<file path="src/rtl/pa_dst_writer.sv">
// -----------------------------------------------------------------------------
// pa_dst_writer
//   Write-back stage behind the PE array. Packed int8 result words (4 lanes)
//   arrive over the res_rdy/res_acq handshake. They are buffered in a small FIFO
//   and written to data memory as full 32-bit words. Addresses start at a
//   programmed byte base and step by 4 for each word. done pulses once after
//   the last expected word has been accepted by memory.
//
// Optional feature macro: PA_DST_WRITER_STALL_CNT_EN
//   When defined, the outputs stall_up and stall_mem are added. They are
//   saturating 32-bit counts of upstream stall cycles and memory stall cycles.
//
// Ports
//   clk, rst      clock, synchronous active-high reset
//   start         1-cycle launch pulse (honoured only when idle)
//   dst_base      byte address of first word (sampled on accepted start)
//   dst_words     word count of transfer (sampled on accepted start)
//   res_rdy       upstream word valid
//   res_acq       upstream word accepted this cycle
//   res_data      packed result {lane3,lane2,lane1,lane0}
//   mem_wr_req    memory write request (FIFO not empty)
//   mem_wr_gnt    memory accepts the write
//   mem_wr_addr   write byte address
//   mem_wr_data   write data (FIFO head)
//   busy          transfer in progress (RUN, DRAIN, FIN)
//   done          1-cycle completion pulse
//   stall_up      (optional) cycles in RUN with res_rdy=1 and res_acq=0
//   stall_mem     (optional) cycles with mem_wr_req=1 and mem_wr_gnt=0
// -----------------------------------------------------------------------------
module pa_dst_writer #(
  parameter int DEPTH  = 4,
  parameter int ADDR_W = 32,
  parameter int CNT_W  = 16
) (
  input  logic              clk,
  input  logic              rst,
  input  logic              start,
  input  logic [ADDR_W-1:0] dst_base,
  input  logic [CNT_W-1:0]  dst_words,
  input  logic              res_rdy,
  output logic              res_acq,
  input  logic [31:0]       res_data,
  output logic              mem_wr_req,
  input  logic              mem_wr_gnt,
  output logic [ADDR_W-1:0] mem_wr_addr,
  output logic [31:0]       mem_wr_data,
  output logic              busy,
  output logic              done
`ifdef PA_DST_WRITER_STALL_CNT_EN
  ,
  output logic [31:0]       stall_up,
  output logic [31:0]       stall_mem
`endif
);

  localparam int PTR_W = (DEPTH > 1) ? $clog2(DEPTH) : 1;
  localparam logic [PTR_W:0]   C_FULL    = (PTR_W+1)'(DEPTH);
  localparam logic [PTR_W:0]   C_CNT_ONE = (PTR_W+1)'(1);
  localparam logic [PTR_W-1:0] C_PTR_ONE = PTR_W'(1);
  localparam logic [CNT_W-1:0] C_WRD_ONE = CNT_W'(1);
  localparam logic [ADDR_W-1:0] C_ADDR_STEP = ADDR_W'(4);

  typedef enum logic [1:0] {
    S_IDLE  = 2'd0,
    S_RUN   = 2'd1,
    S_DRAIN = 2'd2,
    S_FIN   = 2'd3
  } state_t;

  state_t             r_state;
  state_t             w_state_nxt;

  logic [31:0]        r_mem [DEPTH];
  logic [PTR_W-1:0]   r_wr_ptr;
  logic [PTR_W-1:0]   r_rd_ptr;
  logic [PTR_W:0]     r_count;
  logic [CNT_W-1:0]   r_words;
  logic [CNT_W-1:0]   r_in_cnt;
  logic [CNT_W-1:0]   r_out_cnt;
  logic [ADDR_W-1:0]  r_addr;

  logic               w_start_acc;
  logic               w_full;
  logic               w_empty;
  logic               w_push;
  logic               w_pop;
  logic [PTR_W:0]     w_count_nxt;
  logic [CNT_W-1:0]   w_in_cnt_nxt;
  logic [CNT_W-1:0]   w_out_cnt_nxt;

  assign w_start_acc = start & (r_state == S_IDLE);
  assign w_full      = (r_count == C_FULL);
  assign w_empty     = (r_count == '0);

  // A full FIFO blocks upstream even when a pop happens in the same cycle.
  assign res_acq     = (r_state == S_RUN) & ~w_full & (r_in_cnt < r_words);
  assign w_push      = res_rdy & res_acq;
  assign mem_wr_req  = ~w_empty;
  assign w_pop       = mem_wr_req & mem_wr_gnt;

  assign mem_wr_addr = r_addr;
  assign mem_wr_data = r_mem[r_rd_ptr];
  assign busy        = (r_state != S_IDLE);
  assign done        = (r_state == S_FIN);

  // Post-edge values of occupancy and word counters for next-state decisions.
  always_comb begin
    w_count_nxt   = r_count;
    w_in_cnt_nxt  = r_in_cnt;
    w_out_cnt_nxt = r_out_cnt;
    if (w_push && !w_pop) begin
      w_count_nxt = r_count + C_CNT_ONE;
    end else if (!w_push && w_pop) begin
      w_count_nxt = r_count - C_CNT_ONE;
    end else begin
      w_count_nxt = r_count;
    end
    if (w_push) begin
      w_in_cnt_nxt = r_in_cnt + C_WRD_ONE;
    end else begin
      w_in_cnt_nxt = r_in_cnt;
    end
    if (w_pop) begin
      w_out_cnt_nxt = r_out_cnt + C_WRD_ONE;
    end else begin
      w_out_cnt_nxt = r_out_cnt;
    end
  end

  // Next-state logic. Decisions use post-edge counts so that done follows
  // the final memory accept by exactly one cycle.
  always_comb begin
    w_state_nxt = r_state;
    case (r_state)
      S_IDLE: begin
        if (start) begin
          w_state_nxt = (dst_words == '0) ? S_FIN : S_RUN;
        end else begin
          w_state_nxt = S_IDLE;
        end
      end
      S_RUN: begin
        if (w_in_cnt_nxt == r_words) begin
          w_state_nxt = S_DRAIN;
        end else begin
          w_state_nxt = S_RUN;
        end
      end
      S_DRAIN: begin
        if ((w_count_nxt == '0) && (w_out_cnt_nxt == r_words)) begin
          w_state_nxt = S_FIN;
        end else begin
          w_state_nxt = S_DRAIN;
        end
      end
      S_FIN:   w_state_nxt = S_IDLE;
      default: w_state_nxt = S_IDLE;
    endcase
  end

  // State register.
  always_ff @(posedge clk) begin
    if (rst) begin
      r_state <= S_IDLE;
    end else begin
      r_state <= w_state_nxt;
    end
  end

  // FIFO storage and pointers. Storage is cleared so that mem_wr_data reads 0 after reset.
  always_ff @(posedge clk) begin
    if (rst) begin
      for (int i = 0; i < DEPTH; i++) begin
        r_mem[i] <= '0;
      end
      r_wr_ptr <= '0;
      r_rd_ptr <= '0;
      r_count  <= '0;
    end else begin
      if (w_push) begin
        r_mem[r_wr_ptr] <= res_data;
        r_wr_ptr        <= r_wr_ptr + C_PTR_ONE;
      end
      if (w_pop) begin
        r_rd_ptr <= r_rd_ptr + C_PTR_ONE;
      end
      r_count <= w_count_nxt;
    end
  end

  // Transfer parameters, word counters and the running write address.
  always_ff @(posedge clk) begin
    if (rst) begin
      r_words   <= '0;
      r_in_cnt  <= '0;
      r_out_cnt <= '0;
      r_addr    <= '0;
    end else if (w_start_acc) begin
      r_words   <= dst_words;
      r_in_cnt  <= '0;
      r_out_cnt <= '0;
      r_addr    <= dst_base;
    end else begin
      r_in_cnt  <= w_in_cnt_nxt;
      r_out_cnt <= w_out_cnt_nxt;
      // The address wraps modulo 2^ADDR_W.
      if (w_pop) begin
        r_addr <= r_addr + C_ADDR_STEP;
      end
    end
  end

`ifdef PA_DST_WRITER_STALL_CNT_EN
  logic [31:0] r_stall_up;
  logic [31:0] r_stall_mem;

  assign stall_up  = r_stall_up;
  assign stall_mem = r_stall_mem;

  // Saturating stall counters. They are cleared by reset and by an accepted start.
  always_ff @(posedge clk) begin
    if (rst || w_start_acc) begin
      r_stall_up  <= '0;
      r_stall_mem <= '0;
    end else begin
      if ((r_state == S_RUN) && res_rdy && !res_acq && (r_stall_up != '1)) begin
        r_stall_up <= r_stall_up + 32'd1;
      end
      if (mem_wr_req && !mem_wr_gnt && (r_stall_mem != '1)) begin
        r_stall_mem <= r_stall_mem + 32'd1;
      end
    end
  end
`endif

endmodule

</file>
<file path="config.mk">
export PLATFORM = asap7
export DESIGN_NAME = pa_dst_writer
export DESIGN_NICKNAME = d
export VERILOG_FILES = /design/src/rtl/pa_dst_writer.sv
export SDC_FILE = /design/constraint.sdc
export NUM_CORES = 1
export LEC_CHECK = 0
export ABC_CLOCK_PERIOD_IN_PS = 504
export BUFFER_PORTS_ARGS = -buffer_cell BUFx4_ASAP7_75t_R
export CAP_MARGIN = 0
export CORE_MARGIN = 1.2
export CORE_UTILIZATION = 33
export CORNER = BC
export CTS_BUF_LIST = BUFx2_ASAP7_75t_R BUFx4_ASAP7_75t_R BUFx8_ASAP7_75t_R
export CTS_CLUSTER_SIZE = 8
export DETAILED_ROUTE_END_ITERATION = 10
export GPL_TIMING_DRIVEN = 0
export PLACE_DENSITY = 0.53
export SETUP_SLACK_MARGIN = 50.0
export SYNTH_ARGS = -nofsm -noshare
export SYNTH_HDL_FRONTEND = slang
export SYNTH_SLANG_ARGS = --single-unit
</file>
<file path="constraint.sdc">
# times in ps, capacitances in fF
create_clock -name clk -period 504 [get_ports clk]
set_clock_uncertainty 5 [all_clocks]
set_input_delay 126 -clock clk [delete_from_list [all_inputs] [get_ports clk]]
set_output_delay 126 -clock clk [all_outputs]
set_load 5 [all_outputs]
</file>
==> metrics <==
Power Total 1.65 mW; worst hold slack 40.7 ps; minimum clock period 382 ps; commonest non-fill, non-tap cell in the layout DFFHQNx1; GR peak layer M2; CTS Hold Buffers Added 0; Ports 153; routed via count 12,200; Seq/Total Area, Yosys 38.5%; final setup vio count 0; Initial Util 33.5%; antenna cell count 0; HPWL after detailed placement 3.16 mm; die area 616 um2; root buffer cell BUFx8; first-pass GRT wire length 6.33 mm; syn_nets 1,436; top_reg_cell synth DFFHQNx1; Setup CP Type flip-flop to primary output; Die X 24.8 um; Placer Congestion 0.546; Worst-Margin Slew 80.0 ps; total wire length 4.25 mm; Rows 82; core box area 495 um2; ys async rst share 0%; GRT overflow 0; P_leak 130 nW; M3 Use GR 16.0%; Max-slew headroom 75.0%; crit-path max FO 4; crit end category primary output; post-synth cell types 34; Synth Register Bits 219; vias per cell 7.15; Final WS setup 122 ps; most frequent cells in the layout DFFHQNx1 (219), INVx1 (205), AO21x1 (166), BUFx4 (152), OR3x1 (107); Clock Sinks 219; WP data required 373 ps; Final Slew Violations 0; Mapped Cells 1,351; fmax 2610 MHz; Setup TNS 0 ps; RSZ-0062 raised after global routing false; fraction of layout cells with a size suffix above 1 34.4%; yosys warns 1; H-tree Lvls 1; DRT iter0 DRCs 246; DR WL/cell 2.50 um; vias in the first global route 11,300; CTS tree built; Total GRT Usage 8.14%; period utilization 75.9%; outcome finished, final reports clean; Worst-path clk slew 10 ps; post-placement worst setup slack 55.7 ps; pwr dens 8620 nW/um2; I/O Buffers 152; post_cts resized 0; fin nets 1,621; Die Ht 24.8 um; number of CTS-inserted buffers 31; Peak VDD IR 2.60 mV; Final ANT Viol Nets 0; startpoint types flip-flop; Clock Latency Late Sink 67 ps; M4 usage in global routing 3.18%; M2 Track Usage GR 19.1%; largest net degree at the start of global routing 17; post-synthesis cell area 166 um2; postcts setup bufs 0; Final Hold Vio Count 0; Clock Path Buffers 3; Fillers 2,429; Max Cap Viol 0; Worst Hold Class flip-flop to flip-flop; Post-Syn Area per Cell 0.123 um2; 1st-pass router iterations 4; worst endpoint data arrival time 251 ps; area grow syn2layout 15.7%; DR DRC count 0
==> area by class of cell <==
class | instances | area, um2 | area share (%)
Clock buffer | 32 | 5.50 | 2.86
Timing Repair Buffer | 152 | 15.5 | 8.08
Tap cell | 164 | 4.78 | 2.49
Sequential cell | 219 | 63.9 | 33.3
Clock inverter | 2 | 0.190 | 0.0988
Inverter | 205 | 8.97 | 4.67
Multi-Input combinational cell | 837 | 86.4 | 45.0
Buffer | 90 | 6.68 | 3.48
==> layer usage <==
| layer | part of all wire [%] | routed length [um] |
|---|---|---|
| M6 | 0 | 0 |
| M5 | 2.2 | 94 |
| M7 | 0 | 0 |
| M3 | 46 | 1950 |
| M4 | 9.7 | 411 |
| M2 | 42 | 1800 |
==> sequential cells by signal (all words and copies together), names as in the netlist, named ones only <==
signal and flops:
r_in_cnt 16, r_words 16, r_out_cnt 16, r_state 2, r_mem 128, r_wr_ptr 2, r_rd_ptr 2, r_count 3
mem_wr_addr 32
==> cells in the mapped netlist (all sizes together) (43+ instances only) <==
master	count	area, um2
AND2	69	6.04
AND3	43	3.76
AO21	166	14.5
BUF	90	6.68
DFFHQN	219	63.9
INV	205	8.97
NAND2	67	5.86
NOR2	51	4.46
OA21	43	4.39
OA211	55	6.42
OAI21	47	5.48
OR3	107	9.36
XNOR2	52	8.37
==> final timing paths <==
check               startpoint           end  slack, ps  depth (start not counted)
setup reg to reg    r_words[6]  r_mem[2][17]        142                         12
setup / recovery    r_words[6]       res_acq        122                          6
hold / removal    r_mem[3][30]  r_mem[3][30]         41                          2
hold reg to reg   r_mem[3][30]  r_mem[3][30]         41                          2
==> cells by family (layout without fill, tap and decap cells) <==
family,after synthesis,in the layout,share of synthesized area (%)
flip-flops,219,219,38.5
buffers and inverters,295,481,9.43
AND/OR/NAND/NOR,390,390,21.1
AO/OA/AOI/OAI,374,374,23.9
XOR/XNOR,73,73,7.07
==> through the flow <==
stage	cells	cell area, um2	util (%)
2_1_floorplan	1351	166	-
3_3_place_gp	1667	186	37.6
3_5_place_dp	1667	186	37.6
4_1_cts	1701	192	38.8
5_1_grt	1701	192	38.8
6_report	1701	192	38.8
==> worst max-delay path: stages (launching register included) <==
cell and delay, ps:
DFFHQNx1 52, XNOR2x2 34, OA21x2 14, OA211x2 27, AOI211x1 15, OA21x2 20, BUFx4 21
==> report_power, final <==
group / internal, mW / total [mW] / switching, mW
combinational: 0.190 / 0.398 / 0.208
sequential: 0.703 / 0.733 / 0.0305
clock: 0.282 / 0.523 / 0.240
total: 1.17 / 1.65 / 0.479
No activity file was read; power rests on OpenSTA's default activity.
